`src/rtl/if_pkg.sv`:
```
// if_pkg: shared types and constants for the instruction fetch stage.
//   NOP_INSTR     - instruction presented when no valid entry (addi x0,x0,0)
//   fetch_state_e - fetch FSM states
//   if_entry_t    - buffered {pc, instr} pair
package if_pkg;
  localparam logic [31:0] NOP_INSTR = 32'h0000_0013;
  typedef enum logic [1:0] {IDLE, REQ, RESP} fetch_state_e;
  typedef struct packed {
    logic [31:0] pc;
    logic [31:0] instr;
  } if_entry_t;
endpackage

```
`src/rtl/if_instr_fifo.sv`:
```
// if_instr_fifo: DEPTH-entry buffer of fetched {pc, instr} pairs.
//   i_clk, i_resetn - clock, async active-low reset
//   flush_i         - synchronous flush, wins over push/pop
//   push_i, data_i  - write an entry (caller guarantees not full)
//   pop_i           - drop the head (caller guarantees not empty)
//   valid_o, head_o - head entry and its validity
//   count_o         - number of stored entries
module if_instr_fifo
  import if_pkg::*;
#(
  parameter int DEPTH = 2
) (
  input  logic                   i_clk,
  input  logic                   i_resetn,
  input  logic                   flush_i,
  input  logic                   push_i,
  input  if_entry_t              data_i,
  input  logic                   pop_i,
  output logic                   valid_o,
  output if_entry_t              head_o,
  output logic [$clog2(DEPTH):0] count_o
);
  localparam int AW = $clog2(DEPTH);
  if_entry_t mem_q [DEPTH];
  logic [AW-1:0] wr_q, rd_q;
  logic [AW:0] cnt_q;
  always_ff @(posedge i_clk or negedge i_resetn) begin
    if (!i_resetn) begin
      wr_q  <= '0;
      rd_q  <= '0;
      cnt_q <= '0;
    end else if (flush_i) begin
      wr_q  <= '0;
      rd_q  <= '0;
      cnt_q <= '0;
    end else begin
      if (push_i) wr_q <= wr_q + 1'b1;
      if (pop_i) rd_q <= rd_q + 1'b1;
      cnt_q <= cnt_q + (AW+1)'(push_i) - (AW+1)'(pop_i);
    end
  end
  // Storage needs no reset: the head is only used while valid_o is high.
  always_ff @(posedge i_clk) begin
    if (push_i && !flush_i) mem_q[wr_q] <= data_i;
  end
  assign valid_o = cnt_q != '0;
  assign head_o  = mem_q[rd_q];
  assign count_o = cnt_q;
endmodule

```
`src/rtl/if_fetch_unit.sv`:
```
// if_fetch_unit: RV32I fetch stage; owns the fetch PC, issues one imem request
// at a time and buffers returned words for the IF/ID register.
//   i_clk, i_resetn          - clock, async active-low reset
//   i_stall                  - IF/ID not accepting; head is held
//   i_redirect, i_redirect_pc - taken branch/jump; flushes buffer and in-flight fetch
//   o_imem_req/o_imem_addr   - request and word address, stable until i_imem_gnt
//   i_imem_rvalid/i_imem_rdata - response for the outstanding request
//   o_if_valid/pc/p4/instr   - head entry toward IF/ID
module if_fetch_unit
  import if_pkg::*;
#(
  parameter logic [31:0] RESET_PC   = 32'h0000_0000,
  parameter int          FIFO_DEPTH = 2,
  parameter logic [31:0] NOP_INSTR  = if_pkg::NOP_INSTR
) (
  input  logic        i_clk,
  input  logic        i_resetn,
  input  logic        i_stall,
  input  logic        i_redirect,
  input  logic [31:0] i_redirect_pc,
  output logic        o_imem_req,
  output logic [31:0] o_imem_addr,
  input  logic        i_imem_gnt,
  input  logic        i_imem_rvalid,
  input  logic [31:0] i_imem_rdata,
  output logic        o_if_valid,
  output logic [31:0] o_if_pc,
  output logic [31:0] o_if_p4,
  output logic [31:0] o_if_instr
);
  localparam int CW = $clog2(FIFO_DEPTH) + 1;
  localparam logic [CW-1:0] DEPTH_C = CW'(FIFO_DEPTH);
  fetch_state_e state_q, state_d;
  logic [31:0] fetch_pc_q, fetch_pc_d, addr_q, addr_d;
  logic drop_q, drop_d, push, pop, head_valid;
  logic [CW-1:0] count;
  if_entry_t head;
  if_instr_fifo #(.DEPTH(FIFO_DEPTH)) u_fifo (
    .i_clk   (i_clk),
    .i_resetn(i_resetn),
    .flush_i (i_redirect),
    .push_i  (push),
    .data_i  ('{pc: addr_q, instr: i_imem_rdata}),
    .pop_i   (pop),
    .valid_o (head_valid),
    .head_o  (head),
    .count_o (count)
  );
  always_ff @(posedge i_clk or negedge i_resetn) begin
    if (!i_resetn) begin
      state_q    <= IDLE;
      fetch_pc_q <= RESET_PC;
      addr_q     <= RESET_PC;
      drop_q     <= 1'b0;
    end else begin
      state_q    <= state_d;
      fetch_pc_q <= fetch_pc_d;
      addr_q     <= addr_d;
      drop_q     <= drop_d;
    end
  end
  // fetch_pc_q is the next address to fetch; addr_q is the address of the
  // current/outstanding request, so a redirect can retarget fetch_pc while an
  // ungranted request keeps its address. drop_q set in REQ means a redirect
  // already supplied fetch_pc, so the grant must not advance it.
  always_comb begin
    state_d    = state_q;
    fetch_pc_d = fetch_pc_q;
    drop_d     = drop_q;
    push       = 1'b0;
    case (state_q)
      IDLE: state_d = (count < DEPTH_C) ? REQ : IDLE;
      REQ: if (i_imem_gnt) begin
        state_d    = RESP;
        fetch_pc_d = drop_q ? fetch_pc_q : fetch_pc_q + 32'd4;
      end
      RESP: if (i_imem_rvalid) begin
        push    = !drop_q;
        drop_d  = 1'b0;
        state_d = (count + CW'(!drop_q) < DEPTH_C) ? REQ : IDLE;
      end
      default: state_d = IDLE;
    endcase
    if (i_redirect) begin
      fetch_pc_d = i_redirect_pc & ~32'h3;
      push       = 1'b0;
      // A response arriving this cycle is the pending one; only mark drop
      // when one is still to come.
      if (state_q == REQ || (state_q == RESP && !i_imem_rvalid)) drop_d = 1'b1;
    end
    addr_d = (state_d == REQ && state_q != REQ) ? fetch_pc_d : addr_q;
  end
  assign pop         = head_valid && !i_stall && !i_redirect;
  assign o_imem_req  = state_q == REQ;
  assign o_imem_addr = addr_q;
  assign o_if_valid  = head_valid;
  assign o_if_pc     = head_valid ? head.pc : 32'h0;
  assign o_if_p4     = head_valid ? head.pc + 32'd4 : 32'h0;
  assign o_if_instr  = head_valid ? head.instr : NOP_INSTR;
endmodule

```
`config.mk`:
```
export PLATFORM = asap7
export DESIGN_NAME = if_fetch_unit
export DESIGN_NICKNAME = d
export VERILOG_FILES = /design/src/rtl/if_pkg.sv /design/src/rtl/if_instr_fifo.sv /design/src/rtl/if_fetch_unit.sv
export SDC_FILE = /design/constraint.sdc
export NUM_CORES = 1
export LEC_CHECK = 0
export BUFFER_PORTS_ARGS = -buffer_cell BUFx4_ASAP7_75t_R
export CORE_ASPECT_RATIO = 1.25
export CORE_MARGIN = 3
export CORE_UTILIZATION = 30
export CORNER = TC
export DETAILED_ROUTE_END_ITERATION = 8
export SLEW_MARGIN = 15
export SYNTH_ARGS = -nofsm -noshare
export SYNTH_HDL_FRONTEND = slang
export SYNTH_HIERARCHICAL = 1
export SYNTH_MINIMUM_KEEP_SIZE = 0
export SYNTH_SLANG_ARGS = --single-unit
```
`constraint.sdc`:
```
# times in ps, capacitances in fF
create_clock -name i_clk -period 640 [get_ports i_clk]
set_input_delay 64 -clock i_clk [delete_from_list [all_inputs] [get_ports i_clk]]
set_output_delay 64 -clock i_clk [all_outputs]
set_load 3 [all_outputs]
```
Yosys cells after proc, flatten, opt, wreduce, memory -nomap -nowiden
Memories as Yosys holds them, arrays and structs flattened.
Cells that the tools add are included.
{"block": "totals", "regBits": 71, "latchBits": 0, "ram_bits": 128, "mem_bits_ro": 0, "inputBits": 70, "output_inout_bits": 130, "n_memories": 1}
{"name": "u_fifo.mem_q", "depth": 2, "width": 64, "rd": 1, "rd_clocked_by_memory_dff": 0, "wr": 1, "line": "if_instr_fifo.sv:24", "source": "if_entry_t mem_q [DEPTH];"}
{"block": "classes", "n_addsub": 7, "multipliers": 0, "div": 0, "n_lt_le_gt_ge": 2, "n_eq_ne": 4, "n_shift": 0, "n_mux": 26, "bitwise": 0, "n_reduce_logical": 14}
{"op": "32-bit two-way mux", "n": 7}
{"op": "32-bit by 3-bit adder with 32-bit output, second input constant", "n": 2}
{"op": "1-bit two-way mux", "n": 15}
{"op": "2-bit two-way mux", "n": 3}
{"op": "2-bit case mux with 3 select lines", "n": 1}
{"op": "2-bit nonzero test", "n": 3}
{"op": "1-bit logical AND", "n": 5}
{"op": "2-bit by 1-bit adder with 2-bit output", "n": 2}
{"op": "2-bit by 1-bit == test with 1-bit output, second input constant", "n": 2}
{"op": "1-bit logical NOT", "n": 4}
{"op": "2-bit less-than comparator, second input constant", "n": 2}
{"op": "1-bit adder, second input constant", "n": 2}
{"op": "2-bit == test, second input constant", "n": 1}
{"op": "2-bit logical NOT", "n": 1}
{"op": "2-bit by 1-bit inequality test with 1-bit output, second input constant", "n": 1}
{"op": "2-bit by 1-bit subtractor with 2-bit output", "n": 1}
{"op": "1-bit logical OR", "n": 1}

Depth between registers and ports, before layout
Gate-level depths: netlist of run 1.
{"block": "logic_depth", "depth_word": 8, "ltp_mapped": 11, "depth_no_buf": 7}

Cells and area by module
The synthesis of run 1 kept the hierarchy.
{"mod": "if_instr_fifo", "n_inst": 1, "cells_each": 646, "area_per_inst_um2": 85.045}
{"mod": "if_fetch_unit", "n_inst": 1, "cells_each": 620, "area_per_inst_um2": 79.432}

Least setup slack after synthesis of run 1
No wires, ideal clock.
{"block": "synth_timing", "path_kind": "register to output", "from": "reg u_fifo.rd_q", "to": "out o_if_p4[23]", "arrival_time_ps": 403.1, "setup_slack_ps": 172.9, "stages_incl_launch_ff": 11, "n_path_buf": 3, "path_cell_list": "DFFASRHQNx1 > BUFx2 > BUFx2 > NAND2x1 > OA21x2 > BUFx3 > AND5x2 > AND5x1 > AND5x2 > XOR2x2 > AND2x2"}
{"element": "start: declaration", "line": "if_instr_fifo.sv:25", "source": "logic [AW-1:0] wr_q, rd_q;"}
{"element": "start signal: assignment", "line": "if_instr_fifo.sv:38", "source": "if (pop_i) rd_q <= rd_q + 1'b1;"}
{"element": "end: declaration", "line": "if_fetch_unit.sv:28", "source": "output logic [31:0] o_if_p4,"}

==> results of run 1 <==
-- critical path: cells and delay by family, from the launching register on --
family | cells | cell delay (ps)
compound gates | 1 | 36
buf+inv | 2 | 62
simple gates | 5 | 207
flops | 1 | 72
xor+xnor | 1 | 42
-- cell type report --
class                      count  area (um2)
tap                          192        5.60
inverter                     133        5.85
timing repair buffer         211        21.8
clock inverter                11        1.25
clock buffer                  21        6.14
sequential                   199        64.2
multi-input combinational    839        84.6
tie                           71        3.11
fill                        2577         349
-- synth_stat cells, types with 3 or more instances --
master / count / share of area
NOR2x1: 144 / 0.077
INVx1: 132 / 0.035
DFFHQNx1: 128 / 0.23
AND2x2: 111 / 0.059
AO21x1: 99 / 0.053
NAND2x1: 99 / 0.053
OA21x2: 92 / 0.057
DFFASRHQNx1: 71 / 0.16
AO21x2: 60 / 0.037
BUFx2: 56 / 0.025
AND3x1: 34 / 0.018
OR3x1: 25 / 0.013
XNOR2x2: 22 / 0.021
OR4x1: 18 / 0.011
XOR2x2: 18 / 0.018
OR5x1: 17 / 0.012
AND4x1: 16 / 0.0099
BUFx6f: 16 / 0.014
OR2x2: 12 / 0.0064
AO31x2: 11 / 0.016
BUFx3: 10 / 0.0053
OA211x2: 9 / 0.0064
OAI21x1: 9 / 0.0064
AOI22x1: 8 / 0.0071
BUFx12f: 8 / 0.013
AND5x1: 7 / 0.0050
AOI221x1: 7 / 0.0087
AOI21x1: 6 / 0.0043
BUFx4f: 3 / 0.0021
-- kinds of logic (layout without fill, tap and decap cells) --
kind of cell    count (synthesis)  count (layout)  share of synthesized area
other cells                     2              71                   0.000532
flops                         199             199                      0.391
xor+xnor                       40              40                     0.0390
simple gates                  492             492                      0.274
buf+inv                       226             376                     0.0948
compound gates                307             307                      0.201
-- final timing paths --
path	startpoint	end	slack, ps	depth (start not counted)
hold reg to reg	fetch_pc_q[1]$_DFF_PN0_	fetch_pc_q[1]$_DFF_PN0_	52	1
min in group asynchronous	i_resetn	o_imem_addr[6]$_DFFE_PN0P_	8	1
setup / recovery	u_fifo/rd_q$_DFFE_PN0P_	o_if_p4[30]	68	9
max in group asynchronous	i_resetn	o_imem_addr[30]$_DFFE_PN0P_	569	1
setup reg to reg	state_q[1]$_DFF_PN0_	u_fifo/mem_q[1][0]$_DFFE_PP_	155	7
hold / removal	i_redirect_pc[6]	fetch_pc_q[6]$_DFF_PN0_	8	3
-- power by group through the flow --
stage / logic (mW) / registers, mW / clock network (mW)
2_1_floorplan: 0.522 / 0.527 / 0
3_3_place_gp: 0.647 / 0.539 / 0
3_5_place_dp: 0.652 / 0.539 / 0
4_1_cts: 0.654 / 0.530 / 0.379
5_1_grt: 0.680 / 0.534 / 0.391
6_report: 0.642 / 0.530 / 0.372
-- per-stage QoR --
step | worst slack, ps | std cells | hold WS [ps] | total power [mW] | util
finish | 68.0 | 1677 | 7.82 | 1.54 | 0.355
global route | 45.7 | 1677 | 2.12 | 1.60 | 0.355
CTS | 11.3 | 1674 | 4.34 | 1.56 | 0.355
detailed placement | 101 | 1642 | 52.7 | 1.19 | 0.341
global placement | 106 | 1642 | 52.8 | 1.19 | 0.341
floorplan | 173 | 1335 | 42.8 | 1.05 | -
-- sequential cells by signal, indices dropped and copies added, names as in the netlist --
signal and flops:
state_q 2, fetch_pc_q 32, u_fifo/wr_q 1, u_fifo/rd_q 1, u_fifo/mem_q 128, o_imem_addr 32, u_fifo/count_o 2, drop_q 1
-- metal layers --
layer / part of all wire / wire length [um] / vias to the layer above / GRT usage
M5: 0.048 / 201 / 0 / 0.0208
M3: 0.45 / 1850 / 502 / 0.105
M1: - / - / 4492 / -
M4: 0.10 / 419 / 107 / 0.0312
M6: 0 / 0 / 0 / 0
M7: 0 / 0 / - / 0
M2: 0.40 / 1680 / 6020 / 0.123
-- repair_timing --
item / in CTS / in global routing
setup buffers: 0 / 3
hold buffers: 0 / 0
endpoints found under the setup margin: 0 / 4
==> qor.yml, run 1 <==
status: "finished clean"
hold_viol_final: 0
grt_pass1_wl_um: 6120
relSlewSlack: 0.303
ys_warn_count: 33
cts_sinks: 199
synth_area_per_cell_um2: 0.130
core_area_um2: 542
post-dp-hpwl_um: 3160
grt_usage: 0.0570
hold_path.class: "in2reg"
antenna_cells: 0
vias: 11100
die_w_um: 26.9
cellPowerDensity_mw_per_mm2: 8020
ant_nets: 0
worst_pin_slew_ps: 223
p_comb_frac: 0.416
drc: 0
skew_ps: 10.7
drt-initial-drc-count: 256
rsz0062_at_grt: "false"
core.rowCount: 96
gp_congestion: 0.527
ys_seq_area_frac: 0.391
ctsResizeCount: 0
pin_count: 200
wire_per_inst_um: 2.47
viasPerCell: 6.63
cp.required_ps: 576
crit_path_end_kind: "primary output"
die_area_um2: 867
worstPathArrival_ps: 508
p_seq_frac: 0.343
nets: 1542
clk_latency_ps: 85
htreeDepth: 4
io_buffers: 197
start_util: 0.304
cpMaxStageDelayCell: "DFFASRHQNx1"
grt_overflow: 0
synth_cells: 1266
p_sw_frac: 0.342
path_clk_slew_ps: 15
die-height_um: 32.2
slew_violations: 0
ys_ff_latch: 199
synth_async_sr_flop_share: 0.357
period_needed_ps: 572
pwr-share-clk: 0.241
cp_max_fo: 12
start_kind: "flop"
firstDrtPassIters: 4
final_common_cell: "BUFx4"
cap_viol_max_count: 0
cts_tree: "done"
synth_ff_type: "DFFHQNx1"
crit_type: "reg2out"
grt_max_degree: 125
p_int_mw: 1.02
yosys.cell_types.count: 42
p_switching_mw: 0.528
grt_pass1_vias: 10200
setup_violations: 0
critPathMaxStageDelay_ps: 72
max_freq_mhz: 1750
netlist_area_um2: 164
cp_cell_sequence: "BUFx6f, NAND2x1, OA21x2, AND5x2, AND3x1, AND5x1, XNOR2x2, NOR2x1, BUFx4"
vdd_drop_max_mv: 2.36
place_area_um2: 185
cts_root_buffer: "BUFx8"
finalSetupTns_ps: 0
fin_area_um2: 193
p_leak_nw: 181
cts_made_buffers: 17
drt_wl_total_um: 4150
timing.final.crit_share: 0.894
syn_to_final_growth_pct: 17.1
layout_common_cells: "BUFx4 (197), NOR2x1 (144), INVx1 (132)"
clk_path_buf_depth: 2
drive_gt1_frac: 0.397
(Power assumes the default switching activity.)
==> inputs of run 2 (changes only) <==
--- a/config.mk
+++ b/config.mk
@@ -11,6 +11,7 @@
 export CORE_UTILIZATION = 30
 export CORNER = TC
 export DETAILED_ROUTE_END_ITERATION = 8
+export RECOVER_POWER = 25
 export SLEW_MARGIN = 15
 export SYNTH_ARGS = -nofsm -noshare
 export SYNTH_HDL_FRONTEND = slang
==> qor.yml, run 2 (synthesized netlist as in run 1, its figures left out) <==
hold_viol_final: 0  # unchanged
cp.required_ps: 576  # about the same
place_area_um2: 185  # unchanged
top_register: "u_fifo/mem_q"
drive_gt1_frac: 0.397  # unchanged
htreeDepth: 4  # unchanged
nets: 1542  # unchanged
firstDrtPassIters: 4  # unchanged
final_common_cell: "BUFx4"
slew_violations: 72  # +72
cellPowerDensity_mw_per_mm2: 8020  # about the same
worst_pin_slew_ps: 335  # +112 ps
violations: "slew limit"
syn_to_final_growth_pct: 17.0  # about the same
wl_m4_um: 419  # unchanged
cp_cell_sequence: "BUFx6f, NAND2x1, OA21x2, AND5x2, AND3x1, AND5x1, XNOR2x2, NOR2x1, BUFx4"
p_leak_nw: 180  # about the same
route.m3.wl_um: 1850  # unchanged
wire_per_inst_um: 2.47  # unchanged
cts_sinks: 199  # unchanged
cp_max_fo: 12  # unchanged
worstPathArrival_ps: 508  # about the same
path_clk_slew_ps: 15  # about the same
gp_congestion: 0.527  # unchanged
antenna_cells: 0  # unchanged
use_m4: 0.0312  # unchanged
grt_pass1_vias: 10200  # unchanged
cpMaxStageDelayCell: "DFFASRHQNx1"
cap_viol_max_count: 0  # unchanged
whs_path_depth: 3  # unchanged
critPathMaxStageDelay_ps: 72  # about the same
grt_overflow: 0  # unchanged
timing.final.crit_share: 0.894  # unchanged
fin_area_um2: 192  # about the same
drc: 0  # unchanged
start_kind: "flop"
ant_nets: 0  # unchanged
status: "finished with violations"
grt_max_degree: 125  # unchanged
drt-initial-drc-count: 256  # unchanged
layout_common_cells: "BUFx4 (195), NOR2x1 (144), INVx1 (132)"
clk_latency_ps: 85  # about the same
r2r_start: "state_q[1]$_DFF_PN0_"
core_area_um2: 542  # unchanged
crit_type: "reg2out"
start_util: 0.304  # unchanged
largest_reg_flops: 128  # unchanged
total_power_mw: 1.54  # about the same
min_from: "i_redirect_pc[6]"
finalSetupTns_ps: 0  # unchanged
pin_count: 200  # unchanged
clk_path_buf_depth: 2  # unchanged
die_w_um: 26.9  # unchanged
crit_start: "u_fifo/rd_q$_DFFE_PN0P_"
hold_path.class: "in2reg"
vias: 11100  # -0.036%
rsz0062_at_grt: "false"
grtUsagem3: 0.105  # unchanged
drt_wl_total_um: 4150  # unchanged
post-dp-hpwl_um: 3160  # unchanged
viasPerCell: 6.63  # about the same
setup_violations: 0  # unchanged
top_usage_layer: "M2"
io_buffers: 197  # unchanged
vdd_drop_max_mv: 2.36  # about the same
min_to: "fetch_pc_q[6]$_DFF_PN0_"
grt_usage: 0.0570  # unchanged
die_area_um2: 867  # unchanged
skew_ps: 10.7  # -0.000200 ps
cts_tree: "done"
worstReg2RegEnd: "u_fifo/mem_q[1][0]$_DFFE_PP_"
core.rowCount: 96  # unchanged
grt_pass1_wl_um: 6120  # unchanged
wl_m2_um: 1680  # unchanged
m2_usage: 0.123  # unchanged
rrSetupSlack_ps: 155  # about the same
relSlewSlack: -0.0461  # -0.349
cts_root_buffer: "BUFx8"
period_needed_ps: 572  # unchanged
die-height_um: 32.2  # unchanged
reg2reg_depth: 7  # unchanged
max_freq_mhz: 1750  # unchanged
crit_path_end_kind: "primary output"
ctsResizeCount: 0  # unchanged
cts_made_buffers: 17  # unchanged
[run 2: worst max-delay path by stage]
stage / end / slack (ps)
4_1_cts: o_if_p4[23] / 11
6_report: o_if_p4[30] / 68
3_3_place_gp: o_if_p4[23] / 106
5_1_grt: o_if_p4[30] / 46
3_5_place_dp: o_if_p4[23] / 101
2_1_floorplan: o_if_p4[23] / 173
[run 2: critical path: cells and delay by family, from the launching register on]
family / cells / cell delay, ps
AO/OA/AOI/OAI: 1 / 36
flip-flops: 1 / 72
buffers and inverters: 2 / 62
XOR/XNOR: 1 / 42
AND/OR/NAND/NOR: 5 / 207
[run 2: report_power, final]
group	switching, mW	internal [mW]	leakage (nW)
Sequential	0.0574	0.472	40.0
Clock	0.159	0.213	10.9
Combinational	0.311	0.331	130
Total	0.528	1.02	180
[run 2: area by class of cell]
class / count / area (um2)
fill: 2579 / 349
multi-input combinational: 839 / 84.6
sequential: 199 / 64.2
timing repair buffer: 211 / 21.7
clock buffer: 21 / 6.14
inverter: 133 / 5.85
tap: 192 / 5.60
tie: 71 / 3.11
clock inverter: 11 / 1.25
[run 2: layer usage]
| layer | vias up | part of all wire |
|---|---|---|
| M3 | 502 | 0.45 |
| M5 | 0 | 0.048 |
| M1 | 4492 | - |
| M7 | - | 0 |
| M4 | 107 | 0.10 |
| M6 | 0 | 0 |
| M2 | 6016 | 0.40 |
[run 2: through the flow]
| stage | instances | setup slack, ps | utilization | hold slack [ps] |
|---|---|---|---|---|
| floorplan | 1335 | 173 | - | 42.8 |
| global placement | 1642 | 106 | 0.341 | 52.8 |
| detailed placement | 1642 | 101 | 0.341 | 52.7 |
| CTS | 1674 | 11.3 | 0.355 | 4.34 |
| global route | 1677 | 45.7 | 0.355 | 2.12 |
| finish | 1677 | 68.0 | 0.355 | 7.82 |
[run 2: what timing repair did]
action                     4_1_cts  5_1_grt
hold buffers                     0        0
setup endpoints to repair        0        4
hold endpoints to repair         0        0
setup buffers                    0        3
